**src/rtl/mem_access_arbiter_pkg.sv**
```systemverilog
// Shared types and defaults for the memory access arbiter slice (package mem_arb_pkg).
package mem_arb_pkg;

  typedef enum logic [1:0] {
    INIT  = 2'd0,
    IDLE  = 2'd1,
    ISSUE = 2'd2,
    RWAIT = 2'd3
  } arb_state_e;

  // wr_count CSR is read-only, so parking on it has no side effects on the array.
  localparam logic [15:0] DEF_PARK_ADDR    = 16'h0018;
  localparam logic [15:0] DEF_CHIP_EN_ADDR = 16'h0020;

  function automatic int idx_w(input int n);
    return (n > 1) ? $clog2(n) : 1;
  endfunction

endpackage

```
**src/rtl/mem_access_arbiter_rr.sv**
```systemverilog
// Combinational round-robin pick: the search starts one past the last winner.
module rr_arbiter #(
  parameter int NUM_REQ = 4,
  parameter int IDX_W   = 2
) (
  input  logic [NUM_REQ-1:0] req,
  input  logic [IDX_W-1:0]   last_gnt,
  output logic               any,
  output logic [NUM_REQ-1:0] gnt_oh,
  output logic [IDX_W-1:0]   gnt_idx
);

  int               cand;
  logic [IDX_W-1:0] ci;

  always_comb begin
    any     = 1'b0;
    gnt_oh  = '0;
    gnt_idx = '0;
    cand    = 0;
    ci      = '0;
    for (int k = 1; k <= NUM_REQ; k++) begin
      cand = int'(last_gnt) + k;
      if (cand >= NUM_REQ) cand = cand - NUM_REQ;
      ci = IDX_W'(cand);
      if (!any && req[ci]) begin
        any        = 1'b1;
        gnt_oh[ci] = 1'b1;
        gnt_idx    = ci;
      end
    end
  end

endmodule

```
**src/rtl/mem_access_arbiter.sv**
```systemverilog
// Round-robin sequencer sharing one registered-read memory bus among NUM_REQ requesters.
// Define MEM_ARB_INIT_EN to issue the CHIP_EN bring-up write straight out of reset.
module mem_access_arbiter
  import mem_arb_pkg::*;
#(
  parameter int NUM_REQ    = 4,
  parameter int ADDR_WIDTH = 16,
  parameter int DATA_WIDTH = 32,
  parameter logic [ADDR_WIDTH-1:0] PARK_ADDR    = ADDR_WIDTH'(DEF_PARK_ADDR),
  parameter logic [ADDR_WIDTH-1:0] CHIP_EN_ADDR = ADDR_WIDTH'(DEF_CHIP_EN_ADDR)
) (
  input  logic                          clk,
  input  logic                          reset,
  input  logic [NUM_REQ-1:0]            req,
  input  logic [NUM_REQ-1:0]            req_wr,
  input  logic [NUM_REQ*ADDR_WIDTH-1:0] req_addr,
  input  logic [NUM_REQ*DATA_WIDTH-1:0] req_wdata,
  output logic [NUM_REQ-1:0]            gnt,
  output logic [NUM_REQ-1:0]            rvalid,
  output logic [DATA_WIDTH-1:0]         rdata,
  output logic                          busy,
  output logic                          mem_wr,
  output logic [ADDR_WIDTH-1:0]         mem_addr,
  output logic [DATA_WIDTH-1:0]         mem_wdata,
  input  logic [DATA_WIDTH-1:0]         mem_rdata
);

  localparam int IDX_W = idx_w(NUM_REQ);

`ifdef MEM_ARB_INIT_EN
  localparam arb_state_e RESET_STATE = INIT;
`else
  localparam arb_state_e RESET_STATE = IDLE;
`endif

  arb_state_e state_q, state_d;

  logic [IDX_W-1:0]      last_gnt_q, last_gnt_d;
  logic [NUM_REQ-1:0]    gnt_q, gnt_d;
  logic [NUM_REQ-1:0]    rvalid_q, rvalid_d;
  logic [DATA_WIDTH-1:0] rdata_q, rdata_d;
  logic                  mem_wr_q, mem_wr_d;
  logic [ADDR_WIDTH-1:0] mem_addr_q, mem_addr_d;
  logic [DATA_WIDTH-1:0] mem_wdata_q, mem_wdata_d;

  logic [NUM_REQ-1:0][ADDR_WIDTH-1:0] addr_v;
  logic [NUM_REQ-1:0][DATA_WIDTH-1:0] wdata_v;

  logic               pick_any;
  logic [NUM_REQ-1:0] pick_oh;
  logic [IDX_W-1:0]   pick_idx;

  assign addr_v  = req_addr;
  assign wdata_v = req_wdata;

  rr_arbiter #(
    .NUM_REQ (NUM_REQ),
    .IDX_W   (IDX_W)
  ) u_rr (
    .req      (req),
    .last_gnt (last_gnt_q),
    .any      (pick_any),
    .gnt_oh   (pick_oh),
    .gnt_idx  (pick_idx)
  );

  always_ff @(posedge clk or posedge reset) begin
    if (reset) begin
      state_q     <= RESET_STATE;
      last_gnt_q  <= IDX_W'(NUM_REQ - 1);
      gnt_q       <= '0;
      rvalid_q    <= '0;
      rdata_q     <= '0;
      mem_wr_q    <= 1'b0;
      mem_addr_q  <= PARK_ADDR;
      mem_wdata_q <= '0;
    end else begin
      state_q     <= state_d;
      last_gnt_q  <= last_gnt_d;
      gnt_q       <= gnt_d;
      rvalid_q    <= rvalid_d;
      rdata_q     <= rdata_d;
      mem_wr_q    <= mem_wr_d;
      mem_addr_q  <= mem_addr_d;
      mem_wdata_q <= mem_wdata_d;
    end
  end

  // The bring-up write reuses ISSUE so it parks the bus exactly like a granted write.
  always_comb begin
    state_d = state_q;
    case (state_q)
      INIT:    state_d = ISSUE;
      IDLE:    if (pick_any) state_d = ISSUE;
      ISSUE:   state_d = mem_wr_q ? IDLE : RWAIT;
      RWAIT:   state_d = IDLE;
      default: state_d = RESET_STATE;
    endcase
  end

  always_comb begin
    gnt_d       = '0;
    rvalid_d    = '0;
    rdata_d     = rdata_q;
    last_gnt_d  = last_gnt_q;
    mem_wr_d    = mem_wr_q;
    mem_addr_d  = mem_addr_q;
    mem_wdata_d = mem_wdata_q;
    case (state_q)
      INIT: begin
        mem_wr_d    = 1'b1;
        mem_addr_d  = CHIP_EN_ADDR;
        mem_wdata_d = DATA_WIDTH'(1);
      end
      IDLE: begin
        if (pick_any) begin
          gnt_d       = pick_oh;
          last_gnt_d  = pick_idx;
          mem_wr_d    = req_wr[pick_idx];
          mem_addr_d  = addr_v[pick_idx];
          mem_wdata_d = req_wr[pick_idx] ? wdata_v[pick_idx] : '0;
        end
      end
      ISSUE: begin
        mem_wr_d    = 1'b0;
        mem_addr_d  = PARK_ADDR;
        mem_wdata_d = '0;
      end
      RWAIT: begin
        // last_gnt still names the reader: nothing is granted while a read is in flight.
        rdata_d              = mem_rdata;
        rvalid_d[last_gnt_q] = 1'b1;
      end
      default: ;
    endcase
  end

  assign busy      = (state_q != IDLE);
  assign gnt       = gnt_q;
  assign rvalid    = rvalid_q;
  assign rdata     = rdata_q;
  assign mem_wr    = mem_wr_q;
  assign mem_addr  = mem_addr_q;
  assign mem_wdata = mem_wdata_q;

endmodule

```
**config.mk**
```make
export PLATFORM = asap7
export DESIGN_NAME = mem_access_arbiter
export DESIGN_NICKNAME = d
export VERILOG_FILES = /design/src/rtl/mem_access_arbiter_pkg.sv /design/src/rtl/mem_access_arbiter_rr.sv /design/src/rtl/mem_access_arbiter.sv
export SDC_FILE = /design/constraint.sdc
export NUM_CORES = 1
export LEC_CHECK = 0
export BUFFER_PORTS_ARGS = -buffer_cell BUFx2_ASAP7_75t_R
export CORE_MARGIN = 1
export CORE_UTILIZATION = 49
export CORNER = TC
export DETAILED_ROUTE_END_ITERATION = 8
export GPL_TIMING_DRIVEN = 0
export PLACE_DENSITY = 0.83
export SYNTH_ARGS = -nofsm -noshare
export SYNTH_HDL_FRONTEND = slang
export SYNTH_SLANG_ARGS = --single-unit
```
**constraint.sdc**
```tcl
# times in ps, capacitances in fF
create_clock -name clk -period 580 [get_ports clk]
set_clock_uncertainty 15 [all_clocks]
set_input_delay 58 -clock clk [delete_from_list [all_inputs] [get_ports clk]]
set_output_delay 58 -clock clk [all_outputs]
set_load 5 [all_outputs]
```
**asap7_excerpts/config.mk**
```make
# From asap7/config.mk (excerpt)
# The design's config.mk overrides what is set with ?=.
export DONT_USE_CELLS          = *x1p*_ASAP7* *xp*_ASAP7*
export DONT_USE_CELLS          += SDF* ICG*
export MIN_ROUTING_LAYER       ?= M2
export MIN_CLK_ROUTING_LAYER   ?= M4
export MAX_ROUTING_LAYER       ?= M7
```
**asap7_excerpts/tech.lef**
```lef
# From asap7/lef/asap7_tech_1x_201209.lef (excerpt)
LAYER M2
  TYPE ROUTING ;
  DIRECTION HORIZONTAL ;
  WIDTH 0.018 ;
  PITCH 0.045 0.036 ;
END M2
LAYER M3
  TYPE ROUTING ;
  DIRECTION VERTICAL ;
  PITCH 0.036 ;
  WIDTH 0.018 ;
END M3
LAYER M4
  TYPE ROUTING ;
  DIRECTION HORIZONTAL ;
  PITCH 0.048 ;
  WIDTH 0.024 ;
END M4
LAYER M5
  TYPE ROUTING ;
  DIRECTION VERTICAL ;
  PITCH 0.048 ;
  WIDTH 0.024 ;
END M5
LAYER M6
  TYPE ROUTING ;
  DIRECTION HORIZONTAL ;
  PITCH 0.064 ;
  WIDTH 0.032 ;
END M6
LAYER M7
  TYPE ROUTING ;
  DIRECTION VERTICAL ;
  PITCH 0.064 ;
  WIDTH 0.032 ;
  TYPE ROUTING ;
  DIRECTION VERTICAL ;
END M7
# From asap7/lef/asap7sc7p5t_28_R_1x_220121a.lef (excerpt)
SITE asap7sc7p5t
  CLASS CORE ;
  SIZE 0.054 BY 0.270 ;
END asap7sc7p5t
```
**asap7_excerpts/setRC.tcl**
```tcl
# From asap7/setRC.tcl (excerpt)
# Resistance in kohm and capacitance in fF, per um of wire. Final timing uses extracted values instead.
set_layer_rc -layer M2 -resistance 4.62311E-02 -capacitance 1.84542E-01
set_layer_rc -layer M3 -resistance 3.63251E-02 -capacitance 1.53955E-01
set_layer_rc -layer M4 -resistance 2.03083E-02 -capacitance 1.89434E-01
set_layer_rc -layer M5 -resistance 1.93005E-02 -capacitance 1.71593E-01
set_layer_rc -layer M6 -resistance 1.18619E-02 -capacitance 1.76146E-01
set_layer_rc -layer M7 -resistance 1.25311E-02 -capacitance 1.47030E-01
set_wire_rc -signal -resistance 3.23151E-02 -capacitance 1.73323E-01
set_wire_rc -clock -resistance 5.13971E-02 -capacitance 1.44549E-01
```
**asap7_excerpts/cells.lib**
```liberty
/* Parts of the Liberty data used for synthesis and timing (excerpt, values as in the source). It
   holds, for a selection of cell families, the type with the most instances after synthesis of run
   1. Some cells of the worst setup path after layout of run 1 are included. Some of that path's
   arcs have their delay table, with only the index points near the path's slews and loads. Of an
   arc's conditions, only those that set its delay on the path are kept. All files have the units
   and conditions of the first. Other cells, attributes and tables are omitted. */
/* asap7/lib/NLDM/asap7sc7p5t_AO_RVT_TT_nldm_211120.lib.gz */
library (asap7sc7p5t_AO_RVT_TT_nldm_211120) {
  delay_model : table_lookup;
  capacitive_load_unit (1,ff);
  leakage_power_unit : "1pW";
  time_unit : "1ps";
  voltage_unit : "1V";
  nom_temperature : 25;
  nom_voltage : 0.7;
  operating_conditions (PVT_0P7V_25C) {
    process : 1;
    temperature : 25;
    voltage : 0.7;
  }
  lu_table_template (delay_template_7x7_x1) {
    variable_1 : input_net_transition;
    variable_2 : total_output_net_capacitance;
  }
  cell (AO221x1_ASAP7_75t_R) {
    area : 0.1458;
    pin (Y) {
      direction : output;
      function : "(A1 * A2) + (B1 * B2) + (C)";
      timing () {
        related_pin : "A1";
        timing_sense : positive_unate;
        timing_type : combinational;
        when : "(A2 * !B1 * !B2 * !C)";
        cell_rise (delay_template_7x7_x1) {
          index_1 ("20, 40");
          index_2 ("0.72, 1.44, 2.88");
          values ( \
            "30.8449, 34.5372, 40.9651", \
            "37.1658, 40.8687, 47.2967" \
          );
        }
      }
    }
    pin (A1) {
      direction : input;
      capacitance : 0.47191;
    }
    pin (A2) {
      direction : input;
      capacitance : 0.437606;
    }
    pin (B1) {
      direction : input;
      capacitance : 0.517836;
    }
    pin (B2) {
      direction : input;
      capacitance : 0.484954;
    }
    pin (C) {
      direction : input;
      capacitance : 0.481658;
    }
  }
}
/* asap7/lib/NLDM/asap7sc7p5t_INVBUF_RVT_TT_nldm_220122.lib.gz */
library (asap7sc7p5t_INVBUF_RVT_TT_nldm_211120) {
  lu_table_template (delay_template_7x7_x1) {
    variable_1 : input_net_transition;
    variable_2 : total_output_net_capacitance;
  }
  cell (BUFx2_ASAP7_75t_R) {
    area : 0.0729;
    pin (Y) {
      direction : output;
      function : "A";
      timing () {
        related_pin : "A";
        timing_sense : positive_unate;
        timing_type : combinational;
        cell_rise (delay_template_7x7_x1) {
          index_1 ("20, 40, 80");
          index_2 ("5.76, 11.52");
          values ( \
            "31.5351, 43.0399", \
            "37.1229, 48.6769", \
            "44.615, 56.2311" \
          );
        }
      }
    }
    pin (A) {
      direction : input;
      capacitance : 0.534279;
    }
  }
  cell (BUFx3_ASAP7_75t_R) {
    area : 0.08748;
    pin (Y) {
      direction : output;
      function : "A";
      timing () {
        related_pin : "A";
        timing_sense : positive_unate;
        timing_type : combinational;
        cell_rise (delay_template_7x7_x1) {
          index_1 ("10, 20, 40, 80");
          index_2 ("5.76, 11.52");
          values ( \
            "23.7218, 31.6066", \
            "26.961, 34.7612", \
            "32.3295, 40.228", \
            "39.5581, 47.4627" \
          );
        }
      }
    }
    pin (A) {
      direction : input;
      capacitance : 0.62959;
    }
  }
  cell (INVx1_ASAP7_75t_R) {
    area : 0.04374;
    leakage_power () {
      value : 51.1588;
    }
    pin (Y) {
      direction : output;
      function : "!A";
    }
    pin (A) {
      direction : input;
      capacitance : 0.619928;
    }
  }
}
/* asap7/lib/NLDM/asap7sc7p5t_SEQ_RVT_TT_nldm_220123.lib */
library (asap7sc7p5t_SEQ_RVT_TT_nldm_220123) {
  lu_table_template (delay_template_7x7) {
    variable_1 : input_net_transition;
    variable_2 : total_output_net_capacitance;
  }
  cell (DFFASRHQNx1_ASAP7_75t_R) {
    area : 0.37908;
    leakage_power () {
      value : 288.555;
    }
    pin (QN) {
      direction : output;
      function : "IQN";
      timing () {
        related_pin : "CLK";
        timing_sense : non_unate;
        timing_type : rising_edge;
        cell_rise (delay_template_7x7) {
          index_1 ("20, 40");
          index_2 ("0.72, 1.44, 2.88, 5.76");
          values ( \
            "56.3661, 61.5683, 70.0939, 84.197", \
            "61.9452, 67.1315, 75.668, 89.7751" \
          );
        }
      }
    }
    pin (CLK) {
      direction : input;
      capacitance : 0.462899;
    }
    pin (D) {
      direction : input;
      capacitance : 0.561679;
    }
    pin (RESETN) {
      direction : input;
      capacitance : 0.73979;
    }
    pin (SETN) {
      direction : input;
      capacitance : 1.07945;
    }
    ff (IQN,IQNN) {
      clear : "!SETN";
      clocked_on : "CLK";
      next_state : "!D";
      preset : "!RESETN";
    }
  }
}
/* asap7/lib/NLDM/asap7sc7p5t_SIMPLE_RVT_TT_nldm_211120.lib.gz */
library (asap7sc7p5t_SIMPLE_RVT_TT_nldm_211120) {
  lu_table_template (delay_template_7x7_x1) {
    variable_1 : input_net_transition;
    variable_2 : total_output_net_capacitance;
  }
  cell (AND2x2_ASAP7_75t_R) {
    area : 0.08748;
    leakage_power () {
      value : 149.786;
    }
    pin (Y) {
      direction : output;
      function : "(A * B)";
    }
    pin (A) {
      direction : input;
      capacitance : 0.483326;
    }
    pin (B) {
      direction : input;
      capacitance : 0.526322;
    }
  }
  cell (AND3x1_ASAP7_75t_R) {
    area : 0.08748;
    pin (Y) {
      direction : output;
      function : "(A * B * C)";
      timing () {
        related_pin : "A";
        timing_sense : positive_unate;
        timing_type : combinational;
        cell_rise (delay_template_7x7_x1) {
          index_1 ("40, 80, 160");
          index_2 ("1.44, 2.88, 5.76");
          values ( \
            "34.7693, 41.3084, 53.1461", \
            "41.366, 47.9587, 60.032", \
            "50.8046, 57.4809, 69.4922" \
          );
        }
      }
    }
    pin (A) {
      direction : input;
      capacitance : 0.589755;
    }
    pin (B) {
      direction : input;
      capacitance : 0.553015;
    }
    pin (C) {
      direction : input;
      capacitance : 0.55229;
    }
  }
  cell (OR3x1_ASAP7_75t_R) {
    area : 0.08748;
    leakage_power () {
      value : 98.7865;
    }
    pin (Y) {
      direction : output;
      function : "(A) + (B) + (C)";
    }
    pin (A) {
      direction : input;
      capacitance : 0.591509;
    }
    pin (B) {
      direction : input;
      capacitance : 0.553062;
    }
    pin (C) {
      direction : input;
      capacitance : 0.553348;
    }
  }
}
```
Yosys cells after proc, flatten, opt, wreduce, memory -nomap -nowiden
Index checks and enable logic that the tools add are counted.
{"block": "totals", "wordCells": 107, "input_bits": 234, "output_inout_bits": 90, "register_bits": 93}
{"block": "classes", "n_mux": 53, "add_sub_neg": 8, "n_eq_ne": 5, "bitwise_logic": 3, "n_reduce_logical": 15, "magnitude_cmp": 15}
{"operator": "$mux 32", "count": 3}
{"operator": "$pmux 32 s3", "count": 1}
{"operator": "$bmux 32 s2", "count": 1}
{"operator": "$pmux 16 s3", "count": 1}
{"operator": "$bmux 16 s2", "count": 1}
{"operator": "$mux 16", "count": 2}
{"operator": "$mux 4", "count": 7}
{"operator": "$mux 2", "count": 10}
{"operator": "$lt 2x3->1 const B", "count": 6}
{"operator": "$mux 1", "count": 15}
{"operator": "$or 4x4->4", "count": 3}
{"operator": "$bmux 1 s2", "count": 5}
{"operator": "$demux 1 s2", "count": 5}
{"operator": "$ge 2x1->1 const B", "count": 5}
{"operator": "$ge 3x3->1 const B", "count": 3}
{"operator": "$logic_and 1x1->1", "count": 8}
{"operator": "$pmux 2 s4", "count": 1}
{"operator": "$sub 2x1->2 const B", "count": 4}
{"operator": "$add 2x2->3 const B", "count": 2}
{"operator": "$add 2x3->4 const B", "count": 1}
{"operator": "$eq 2x2->1 const B", "count": 2}
{"operator": "$ge 4x3->1 const B", "count": 1}
{"operator": "$reduce_and 2->1", "count": 2}
{"operator": "$add 2x1->3 const B", "count": 1}
{"operator": "7 further kinds", "count": 9}

Depth between registers and ports, before layout
Gate-level depths: netlist of run 1.
{"block": "depth", "ltp_word": 20, "ltp_mapped": 9, "ltp_nobuf": 6}

Hierarchy
Synthesis of run 1 repeated with hierarchy kept, for this count alone.
{"block": "unflattened", "hier_cells": 793, "hier_area_um2": 97.147}
{"module": "mem_access_arbiter", "instances": 1, "area_per_inst_um2": 93.939, "cells_each": 761}
{"module": "rr_arbiter", "instances": 1, "area_per_inst_um2": 3.208, "cells_each": 32}

Worst setup path after synthesis of run 1
OpenSTA, ideal clock, no wires.
{"block": "synth_timing", "path_kind": "flip-flop to flip-flop", "from": "register last_gnt_q[0]", "to": "register mem_addr_q[4] (netlist: mem_addr[4])", "arrival_time_ps": 267.7, "setup_slack_ps": 275.9, "required_time_ps": 543.6, "path_stages_with_launch": 8, "setup_ps": 21.4, "period_less_slack_ps": 304.1, "path_cell_list": "DFFASRHQNx1 > BUFx6f > AND2x4 > AO221x1 > BUFx2 > AND3x1 > BUFx2 > AO221x1"}
{"block": "synth_via", "elab_chain_len": 19}
{"item": "from (decl)", "line": "mem_access_arbiter.sv:38", "rtl": "logic [IDX_W-1:0] last_gnt_q, last_gnt_d;"}
{"item": "from (signal assigned)", "line": "mem_access_arbiter.sv:70", "rtl": "last_gnt_q <= IDX_W'(NUM_REQ - 1);"}
{"item": "from (signal assigned)", "line": "mem_access_arbiter.sv:79", "rtl": "last_gnt_q <= last_gnt_d;"}
{"item": "$add 2x1->3", "line": "mem_access_arbiter_rr.sv:23", "rtl": "cand = int'(last_gnt) + k;"}
{"item": "$ge 3x3->1 or $sub 2x1->2 (tied branches)", "line": "mem_access_arbiter_rr.sv:24", "rtl": "if (cand >= NUM_REQ) cand = cand - NUM_REQ;"}
{"item": "$mux 2", "line": "mem_access_arbiter_rr.sv:24"}
{"item": "$bmux 1 s2", "line": "mem_access_arbiter_rr.sv:26", "rtl": "if (!any && req[ci]) begin"}
{"item": "$mux 1 (implied by the code)", "line": "mem_access_arbiter_rr.sv:26"}
{"item": "$mux 1", "line": "mem_access_arbiter_rr.sv:26"}
{"item": "$logic_not 1->1", "line": "mem_access_arbiter_rr.sv:26"}
{"item": "$logic_and 1x1->1", "line": "mem_access_arbiter_rr.sv:26"}
{"item": "[... 3 more ...]"}
{"item": "$mux 1", "line": "mem_access_arbiter_rr.sv:26"}
{"item": "$logic_not 1->1", "line": "mem_access_arbiter_rr.sv:26"}
{"item": "$logic_and 1x1->1", "line": "mem_access_arbiter_rr.sv:26"}
{"item": "$mux 2", "line": "mem_access_arbiter_rr.sv:26"}
{"item": "$bmux 16 s2", "line": "mem_access_arbiter.sv:120", "rtl": "mem_addr_d = addr_v[pick_idx];"}
{"item": "$mux 16 (implied by the code)", "line": "mem_access_arbiter.sv:120"}
{"item": "$mux 16", "line": "mem_access_arbiter.sv:116", "rtl": "if (pick_any) begin"}
{"item": "$pmux 16 s3", "line": "mem_access_arbiter.sv:109", "rtl": "case (state_q)"}
{"item": "to (signal assigned)", "line": "mem_access_arbiter.sv:84", "rtl": "mem_addr_q <= mem_addr_d;"}
{"item": "to (decl)", "line": "mem_access_arbiter.sv:43", "rtl": "logic [ADDR_WIDTH-1:0] mem_addr_q, mem_addr_d;"}
Several ways; a longest one is shown, not always the timed one. The select of a mux whose other input is x is not followed.
A chain may end at the register's enable or synchronous reset.

Final worst setup path of run 1
{"block": "layout_timing", "from": "register last_gnt_q[1]", "to": "register mem_addr_q[4] (netlist: mem_addr[4])"}
The elaborated chain is that of the path after synthesis.

Use of the excerpt's cells after synthesis of run 1
{"lib_cell": "AND2x2", "count": 168, "area_um2": 14.697}
{"lib_cell": "OR3x1", "count": 104, "area_um2": 9.098}
{"lib_cell": "INVx1", "count": 98, "area_um2": 4.287}
{"lib_cell": "DFFASRHQNx1", "count": 93, "area_um2": 35.254}
{"lib_cell": "BUFx2", "count": 36, "area_um2": 2.624}
{"lib_cell": "AND3x1", "count": 9, "area_um2": 0.787}
{"lib_cell": "BUFx3", "count": 8, "area_um2": 0.700}
{"lib_cell": "AO221x1", "count": 3, "area_um2": 0.437}
{"lib_cell": "other types (20)", "count": 160, "area_um2": 17.802}
{"lib_cell": "total", "count": 679, "area_um2": 85.687}

Worst setup path after layout of run 1, arc by arc
Extracted parasitics: loads include the wires, and delays are computed at the effective capacitance, not at the whole load.
{"block": "layout_path_start", "path_kind": "flip-flop to flip-flop", "launch_clk_at_ps": 65.7}
{"lib_cell": "DFFASRHQNx1", "arc": "CLK to QN", "edge_in_out": "rise to rise", "wire_delay_in_ps": 0.0, "input_slew_ps": 28.7, "load_cap_fF": 2.80, "arc_delay_ps": 71.9}
{"lib_cell": "BUFx3", "arc": "A to Y", "edge_in_out": "rise to rise", "wire_delay_in_ps": 0.3, "input_slew_ps": 39.0, "load_cap_fF": 7.69, "arc_delay_ps": 34.4}
{"lib_cell": "AO221x1", "arc": "A1 to Y", "edge_in_out": "rise to rise", "wire_delay_in_ps": 0.8, "input_slew_ps": 27.9, "load_cap_fF": 2.88, "arc_delay_ps": 43.2}
{"lib_cell": "BUFx2", "arc": "A to Y", "edge_in_out": "rise to rise", "wire_delay_in_ps": 0.6, "input_slew_ps": 32.2, "load_cap_fF": 7.63, "arc_delay_ps": 37.7}
{"lib_cell": "AND3x1", "arc": "A to Y", "edge_in_out": "rise to rise", "wire_delay_in_ps": 2.3, "input_slew_ps": 40.1, "load_cap_fF": 4.31, "arc_delay_ps": 46.7}
{"lib_cell": "BUFx2", "arc": "A to Y", "edge_in_out": "rise to rise", "wire_delay_in_ps": 0.6, "input_slew_ps": 45.9, "load_cap_fF": 7.31, "arc_delay_ps": 41.0}
{"lib_cell": "AO221x1", "arc": "A1 to Y", "edge_in_out": "rise to rise", "wire_delay_in_ps": 0.6, "input_slew_ps": 37.5, "load_cap_fF": 0.61, "arc_delay_ps": 35.8}
{"block": "layout_path_end", "arrival_time_ps": 381.6, "required_time_ps": 614.7, "setup_slack_ps": 233.1}

==> impl_metrics.json, run 1 <==
{
  "syn2layout_area_growth_pct": 38.7,
  "dieWidth_um": 15.2,
  "nets": 1343,
  "worstSkewPairLatency_ps": 66,
  "antenna_cells": 0,
  "drc_errors": 0,
  "whs_path_depth": 3,
  "setup_tns_ps": 0,
  "yosysSeqAreaShare_pct": 41.1,
  "grt_max_degree": 47,
  "ys_ff_latch": 93,
  "synth_cells": 679,
  "start_kind": "register",
  "die-height_um": 15.2,
  "worst-slew-pin-transition_ps": 78.8,
  "min_period_over_period_pct": 59.8,
  "peakVddDrop_mv": 3.32,
  "power_per_cell_area_mw_per_mm2": 11500,
  "synth.most_common_cell": "AND2x2",
  "setup-violations-final": 0,
  "placedCellCount": 1190,
  "clock_path_buffers": 2,
  "core_area_um2": 171,
  "dr.pass1.iters": 4,
  "post-route-min-period_ps": 347,
  "cts.sink_count": 93,
  "end_kind": "register",
  "hold_end": "gnt[3]$_DFF_PP0_",
  "m2_usage_pct": 27.4,
  "cts_setup_buffers": 0,
  "r2r.worst_path.cells": 6,
  "path_clk_slew_ps": 29,
  "grt.busiest_layer": "M2",
  "vias": 7791,
  "synth-async-reset-ratio_pct": 100,
  "hold_violations": 0,
  "r2r_start": "last_gnt_q[1]$_DFFE_PP1P_",
  "seqCellArea_um2": 35.3,
  "dieArea_um2": 232,
  "multi_input_area_um2": 41.4,
  "gp_congestion": 0.590,
  "rsz0062_at_grt": "false",
  "crit_fanout": 10,
  "root_buffer": "BUFx4",
  "synth_top_cell_area_share_pct": 41.1,
  "cts_made_buffers": 9,
  "slew_violations": 0,
  "synth_area_um2": 85.7,
  "m4_usage_pct": 7.37,
  "ant_nets": 0,
  "initial_core_util_pct": 50.2,
  "max-cap-violations": 0,
  "crit_arrival_ps": 382,
  "synth_common_cells": "AND2x2 (168), OR3x1 (104), INVx1 (98), DFFASRHQNx1 (93), OA21x2 (41)",
  "vias_per_cell": 6.44,
  "grt_overflow": 0,
  "grt_pass1_wl_um": 3790,
  "maxSlewHeadroom_pct": 75.4,
  "rr_endpoint": "mem_addr[4]$_DFFE_PP1P_",
  "n_fill_cell": 995,
  "leakage_nw": 89.5,
  "ys_types": 28,
  "ios": 324,
  "r2r_slack_ps": 233,
  "io_buffers": 321,
  "grtUsageTotal_pct": 13.0,
  "setup.worst_path.class": "register to register",
  "synth_top_area_cell": "DFFASRHQNx1",
  "ys_warn_count": 1,
  "fin_cells": 1210,
  "use_m3_pct": 23.6,
  "syn_avg_cell_area_um2": 0.126,
  "grt_pass1_vias": 7522,
  "status": "finished clean",
  "cts-resized-gates": 0,
  "worstPathRequired_ps": 615,
  "rows": 48,
  "drt-total-wl_um": 2460,
  "max_freq_mhz": 2880,
  "drtIter0Drc": 164,
  "tritoncts": "built",
  "dp_hpwl_um": 2010,
  "synthTopCellsByArea": "DFFASRHQNx1 (41%), AND2x2 (17%), OR3x1 (11%), INVx1 (5.0%), OA21x2 (4.9%)",
  "min_path_type": "input pin to register",
  "wl_per_cell_um": 2.03,
  "synthFlopType": "DFFASRHQNx1",
  "htreeDepth": 3,
  "drive_gt1_share_pct": 56.1,
  "hp-start": "req[2]"
}
==> cells in the final DEF, fill, tap and decap left out, drive strengths merged <==
| master | n |
|---|---|
| AND2 | 169 |
| AND3 | 10 |
| AND4 | 1 |
| AO21 | 38 |
| AO221 | 3 |
| AO222 | 12 |
| AO32 | 32 |
| AOI21 | 4 |
| AOI211 | 1 |
| AOI221 | 2 |
| BUF | 392 |
| DFFASRHQN | 93 |
| INV | 103 |
| NAND2 | 4 |
| NOR2 | 4 |
| OA21 | 41 |
| OA211 | 3 |
| OAI21 | 2 |
| OAI22 | 1 |
| OR2 | 1 |
| OR3 | 104 |
| OR4 | 1 |
| TIEHI | 93 |
==> layout make-up <==
class	instances	area share, %
Sequential cell	93	29.7
Buffer	54	3.98
Clock inverter	5	0.442
Clock buffer	11	1.01
Tie cell	93	3.42
Timing Repair Buffer	327	20.7
Inverter	98	3.63
Tap cell	96	2.36
Multi-Input combinational cell	433	34.8
==> worst max path at each step <==
| stage | startpoint | end | slack, ps | cells after the start |
|---|---|---|---|---|
| after CTS | last_gnt_q[1]$_DFFE_PP1P_ | mem_addr[4]$_DFFE_PP1P_ | 234 | 6 |
| after floorplan | reset | last_gnt_q[0]$_DFFE_PP1P_ | 145 | 1 |
| after global routing | last_gnt_q[1]$_DFFE_PP1P_ | mem_addr[4]$_DFFE_PP1P_ | 221 | 6 |
| after global placement | reset | mem_addr[3]$_DFFE_PP1P_ | 29 | 2 |
| final | last_gnt_q[1]$_DFFE_PP1P_ | mem_addr[4]$_DFFE_PP1P_ | 233 | 6 |
| after detailed placement | req[2] | mem_addr[4]$_DFFE_PP1P_ | 236 | 7 |
==> sequential cells by signal, summed over array words and instances (netlist names) <==
signal	count
mem_wr	1
rdata	32
mem_wdata	32
last_gnt_q	2
rvalid	4
state_q	2
mem_addr	16
gnt	4
==> cells by family after synthesis <==
group | Yosys count | share of synthesized area, %
and+or+nand+nor | 294 | 30.1
buffers and inverters | 152 | 10.5
AOI/OAI and AO/OA | 139 | 18.2
DFF | 93 | 41.1
other | 1 | 0.0510
==> power by group <==
part | switching (mW) | leakage (nW) | internal, mW
logic | 0.512 | 72.0 | 0.416
registers | 0.0257 | 15.4 | 0.305
clock network | 0.0697 | 2.11 | 0.0425
total | 0.607 | 89.5 | 0.763
==> per-stage QoR <==
stage	hold WS, ps	power [mW]	setup slack [ps]	instance area (um2)	utilization, %
2_1_floorplan	53.9	1.06	145	89.7	-
3_3_place_gp	52.8	1.26	29.3	116	67.9
3_5_place_dp	52.4	1.27	236	117	68.4
4_1_cts	1.92	1.38	234	119	69.6
5_1_grt	2.10	1.42	221	119	69.6
6_report	4.66	1.37	233	119	69.6
==> repair_timing <==
| action | in CTS | in global routing |
|---|---|---|
| hold buffers | 4 | 0 |
| endpoints found under the hold margin | 10 | 0 |
| setup endpoints to repair | 0 | 0 |
==> worst max-delay path: stages (launching register included) <==
cell and delay (ps):
DFFASRHQNx1 72, BUFx3 34, AO221x1 43, BUFx2 38, AND3x1 47, BUFx2 41
AO221x1 36
==> metal layers <==
metal	part of all wire [%]	routed length [um]	up-vias
M5	7.9	194	0
M3	43	1070	656
M7	0	0	-
M1	-	-	3026
M6	0	0	0
M2	32	796	3912
M4	16	400	197
Power figures use the tool's default switching activity.
==> run 2, diff against run 1 <==
- clock period: 580 -> 325 ps (I/O delays scaled with it)
==> run 2 against run 1 <==
Largest power group unchanged. Final cell count is 6.7% higher. The flow now finishes with violations (setup timing). Global-route usage increased by 0.83 points. Power grew 90%. Critical endpoint is now mem_wdata[29]$_DFFE_PP0P_. Sequential share of layout area shrank 2.1 points. Critical path depth rose by 3.
==> impl_metrics.json, run 2 (synthesized netlist as in run 1, its figures left out) <==
{
  "power_per_cell_area_mw_per_mm2": 20300,
  "pre_cts_ws_ps": -13.3,
  "dr.pass1.iters": 4,
  "root_buffer": "BUFx4",
  "min_path_type": "input pin to register",
  "peakVddDrop_mv": 6.03,
  "max_freq_mhz": 3030,
  "wl_m2_um": 800,
  "dp_hpwl_um": 2060,
  "violations": "setup timing",
  "path_clk_slew_ps": 31,
  "max-cap-violations": 0,
  "mostFrequentLayoutCells": "BUFx2 (421), AND2x2 (149), OR3x1 (104), INVx1 (96)",
  "maxSlewHeadroom_pct": 73.0,
  "worstPathRequired_ps": 374,
  "start_kind": "register",
  "tritoncts": "built",
  "post-route-min-period_ps": 330,
  "layout_setup_ws_ps": -5.15,
  "hold_violations": 0,
  "antenna_cells": 0,
  "dieWidth_um": 15.2,
  "r2r_start": "last_gnt_q[0]$_DFFE_PP1P_",
  "power_mw": 2.60,
  "routed-wl-m4_um": 424,
  "worstSkewPairLatency_ps": 67,
  "rows": 48,
  "drive_gt1_share_pct": 59.4,
  "dieArea_um2": 232,
  "status": "finished, violations left",
  "initial_core_util_pct": 50.2,
  "crit_arrival_ps": 379,
  "min_period_over_period_pct": 102,
  "cts_made_buffers": 9,
  "ios": 324,
  "wl_m3_um": 1210,
  "wl_per_cell_um": 2.08,
  "crit_end": "mem_wdata[29]$_DFFE_PP0P_",
  "grt_overflow": 0,
  "setup-violations-final": 33,
  "vias_per_cell": 6.46,
  "ant_nets": 0,
  "drt-total-wl_um": 2690,
  "fin_area_um2": 128,
  "r2r.worst_path.cells": 9,
  "setup.worst_path.class": "register to register",
  "htreeDepth": 3,
  "vias": 8345,
  "rsz0062_at_grt": "true",
  "end_kind": "register",
  "cts.sink_count": 93,
  "dpl_cell_area_um2": 117,
  "clock_path_buffers": 2,
  "core_area_um2": 171,
  "hold_ws_ps": 3.35,
  "drtIter0Drc": 123,
  "final_common_cell": "BUFx2",
  "setup_tns_ps": -57.5,
  "die-height_um": 15.2,
  "n_fill_cell": 929,
  "crit_fanout": 10,
  "slew_violations": 0,
  "grt_pass1_wl_um": 4020,
  "grt_pass1_vias": 8022,
  "nets": 1424,
  "leakage_nw": 101,
  "syn2layout_area_growth_pct": 49.4,
  "gp_congestion": 0.574,
  "worst-slew-pin-transition_ps": 86.4,
  "drc_errors": 0,
  "rr_endpoint": "mem_wdata[29]$_DFFE_PP0P_",
  "grt_max_degree": 47,
  "critPathLaunch": "last_gnt_q[0]$_DFFE_PP1P_",
  "io_buffers": 321,
  "grtUsageTotal_pct": 13.8,
  "r2r_slack_ps": -5,
  "route.top_layer_used": "M5"
}
==> run 2: cell count changes in the layout (fill, tap and decap cells not counted), sizes merged <==
cell / change
INV: +1
CKINVDC: +1
BUF: +79
==> run 2: report_power, final <==
group / total, mW / internal (mW) / switching, mW
Combinational: 1.81 / 0.852 / 0.958
Clock: 0.197 / 0.0640 / 0.133
Sequential: 0.591 / 0.543 / 0.0475
==> run 2: worst min-delay path by stage <==
stage,start,endpoint,cells after the start
finish,req_addr[36],mem_addr[4]$_DFFE_PP1P_,4
global route,mem_rdata[12],rdata[12]$_DFFE_PP0P_,4
CTS,req[0],gnt[0]$_DFF_PP0_,3
detailed placement,reset,mem_wdata[18]$_DFFE_PP0P_,2
global placement,req[1],gnt[1]$_DFF_PP0_,2
floorplan,req[2],gnt[3]$_DFF_PP0_,2
==> run 2: stage by stage <==
| step | util [%] | instances |
|---|---|---|
| floorplan | - | 771 |
| global placement | 67.9 | 1188 |
| detailed placement | 68.4 | 1190 |
| CTS | 72.6 | 1277 |
| global route | 75.0 | 1291 |
| finish | 75.0 | 1291 |
==> run 2: what timing repair did <==
action                                 4_1_cts  5_1_grt
endpoints found under the hold margin      143        0
setup buffers                                0       10
pin swaps                                    0       16
hold buffers                                71        0
gates cloned                                 0        4
resized for setup                           10       52
setup endpoints to repair                   23       47
==> run 2: worst max-delay path, cell delays in order, from the launching register on <==
cell	delay, ps
DFFASRHQNx1	67
BUFx6f	24
BUFx6f	16
AOI221x1	23
OA21x2	43
BUFx3	26
BUFx4f	23
AND2x2	22
OR3x1	29
AO32x1	33
==> run 2: routing by layer <==
layer | vias to the layer above | global-route usage [%]
M7 | - | 0
M6 | 0 | 0
M5 | 0 | 8.10
M4 | 203 | 7.11
M3 | 767 | 25.7
M2 | 4187 | 27.5
M1 | 3188 | -
==> run 2: area by class of cell <==
| type | instances | area, um2 | area share [%] |
|---|---|---|---|
| Inverter | 98 | 4.33 | 3.38 |
| Tap cell | 96 | 2.80 | 2.19 |
| Clock inverter | 7 | 0.933 | 0.729 |
| Clock buffer | 9 | 0.919 | 0.718 |
| Tie cell | 93 | 4.07 | 3.18 |
| Buffer | 54 | 5.98 | 4.67 |
| Multi-Input combinational cell | 433 | 42.6 | 33.3 |
| Sequential cell | 93 | 35.3 | 27.5 |
| Timing Repair Buffer | 408 | 31.1 | 24.3 |
==> run 3, diff against run 2 <==
- GPL_TIMING_DRIVEN: 0 -> 1
==> run 3 against run 2 <==
The flow now finishes without violations. Setup slack better by 8.8 ps. Cell area is 3.8% lower. Global-route usage shrank 1.0 points. Worst hold slack worse by 2.9 ps. Critical path type unchanged. Largest cell class unchanged.
==> impl_metrics.json, run 3 (synthesized netlist as in run 1, its figures left out) <==
{
  "setup-violations-final": 0,
  "dr.pass1.iters": 4,
  "pre_cts_ws_ps": 0.511,
  "start_kind": "register",
  "r2r.worst_path.cells": 7,
  "wl_per_cell_um": 1.94,
  "grt_overflow": 0,
  "vias_per_cell": 6.43,
  "worstPathRequired_ps": 370,
  "power_mw": 2.47,
  "drc_errors": 0,
  "syn2layout_area_growth_pct": 43.8,
  "fin_area_um2": 123,
  "wl_m3_um": 1110,
  "setup.worst_path.class": "register to register",
  "io_buffers": 323,
  "cts_made_buffers": 9,
  "end_kind": "register",
  "vias": 8125,
  "r2r_start": "last_gnt_q[1]$_DFFE_PP1P_",
  "rr_endpoint": "mem_wdata[14]$_DFFE_PP0P_",
  "r2r_slack_ps": 4,
  "routed-wl-m4_um": 416,
  "layout_setup_ws_ps": 3.61,
  "min_path_type": "input pin to asynchronous set/reset pin",
  "max_freq_mhz": 3110,
  "rsz0062_at_grt": "true",
  "power_per_cell_area_mw_per_mm2": 20000,
  "dp_hpwl_um": 1890,
  "post-route-min-period_ps": 321,
  "gp_congestion": 0.585,
  "htreeDepth": 3,
  "grtUsageTotal_pct": 12.8,
  "grt_max_degree": 42,
  "min_period_over_period_pct": 98.9,
  "tritoncts": "built",
  "worstSkewPairLatency_ps": 65,
  "dpl_cell_area_um2": 115,
  "initial_core_util_pct": 50.2,
  "grt_pass1_vias": 7856,
  "grt_pass1_wl_um": 3800,
  "final_common_cell": "BUFx2",
  "cts.sink_count": 93,
  "drt-total-wl_um": 2460,
  "drtIter0Drc": 187,
  "dieArea_um2": 232,
  "nets": 1396,
  "path_clk_slew_ps": 29,
  "dieWidth_um": 15.2,
  "max-cap-violations": 0,
  "hold_ws_ps": 0.425,
  "die-height_um": 15.2,
  "peakVddDrop_mv": 5.48,
  "leakage_nw": 94.1,
  "worst-slew-pin-transition_ps": 116,
  "antenna_cells": 0,
  "drive_gt1_share_pct": 58.1,
  "rows": 48,
  "slew_violations": 0,
  "crit_fanout": 38,
  "root_buffer": "BUFx4",
  "ios": 324,
  "core_area_um2": 171,
  "ant_nets": 0,
  "mostFrequentLayoutCells": "BUFx2 (393), AND2x2 (167), OR3x1 (104), INVx1 (97)",
  "maxSlewHeadroom_pct": 63.7,
  "wl_m2_um": 714,
  "status": "finished clean",
  "clock_path_buffers": 2,
  "hold_violations": 0,
  "crit_arrival_ps": 367
}
## run 3: cell count changes in the layout (fill, tap and decap cells not counted), moves of 3 or more
cell,delta
AND2x4,-18
AND2x2,+18
INVx5,-3
BUFx2,-28
BUFx3,+12
BUFx12f,-7
BUFx10,+4
## run 3: through the flow
stage / utilization (%) / std cells / setup TNS [ps]
floorplan: - / 771 / 0
global route: 72.1 / 1263 / -37.6
detailed placement: 67.3 / 1169 / 0
global placement: 67.3 / 1169 / 0
finish: 72.1 / 1263 / 0
CTS: 71.6 / 1255 / 0
## run 3: worst max path at each step
| stage | start | end | slack, ps | cells after the start |
|---|---|---|---|---|
| finish | last_gnt_q[1]$_DFFE_PP1P_ | mem_wdata[14]$_DFFE_PP0P_ | 4 | 7 |
| global route | last_gnt_q[1]$_DFFE_PP1P_ | mem_wdata[11]$_DFFE_PP0P_ | -3 | 7 |
| CTS | last_gnt_q[0]$_DFFE_PP1P_ | mem_wdata[12]$_DFFE_PP0P_ | 4 | 7 |
| detailed placement | last_gnt_q[1]$_DFFE_PP1P_ | mem_wdata[0]$_DFFE_PP0P_ | 0.5 | 7 |
| global placement | last_gnt_q[1]$_DFFE_PP1P_ | mem_wdata[0]$_DFFE_PP0P_ | 3 | 7 |
| floorplan | last_gnt_q[0]$_DFFE_PP1P_ | mem_addr[4]$_DFFE_PP1P_ | 21 | 7 |
## run 3: area by class of cell
type | instances | area, um2
fill | 854 | 47.6
multi-input combinational | 433 | 41.5
sequential | 93 | 35.3
timing repair buffer | 434 | 33.1
inverter | 98 | 4.32
tie | 93 | 4.07
tap | 96 | 2.80
clock buffer | 12 | 1.53
clock inverter | 4 | 0.627
## run 3: critical path, cell delays in order, from the launching register on
cell         delay, ps
DFFASRHQNx1         76
BUFx3               33
AOI221x1            24
OAI21x1             28
BUFx10              37
AND2x2              32
OR3x1               28
AO32x1              31
## run 3: report_power, final
part | total, mW | switching, mW | internal, mW
combinational | 1.65 | 0.901 | 0.752
clock | 0.219 | 0.123 | 0.0966
sequential | 0.593 | 0.0490 | 0.544
total | 2.47 | 1.07 | 1.39
## run 3: repair_timing
item | in CTS | in global routing
setup endpoints to repair | 10 | 47
hold buffers | 69 | 1
gates cloned | 0 | 1
endpoints found under the hold margin | 81 | 1
pin swaps | 0 | 4
setup buffers | 1 | 6
resized for setup | 1 | 7
## run 3: metal layers
metal	part of all wire (%)	up-vias	global-route usage, %
M4	17	209	6.96
M3	45	756	23.8
M2	29	4024	25.9
M1	-	3132	-
M7	0	-	0
M6	0	2	0
M5	8.8	2	6.63
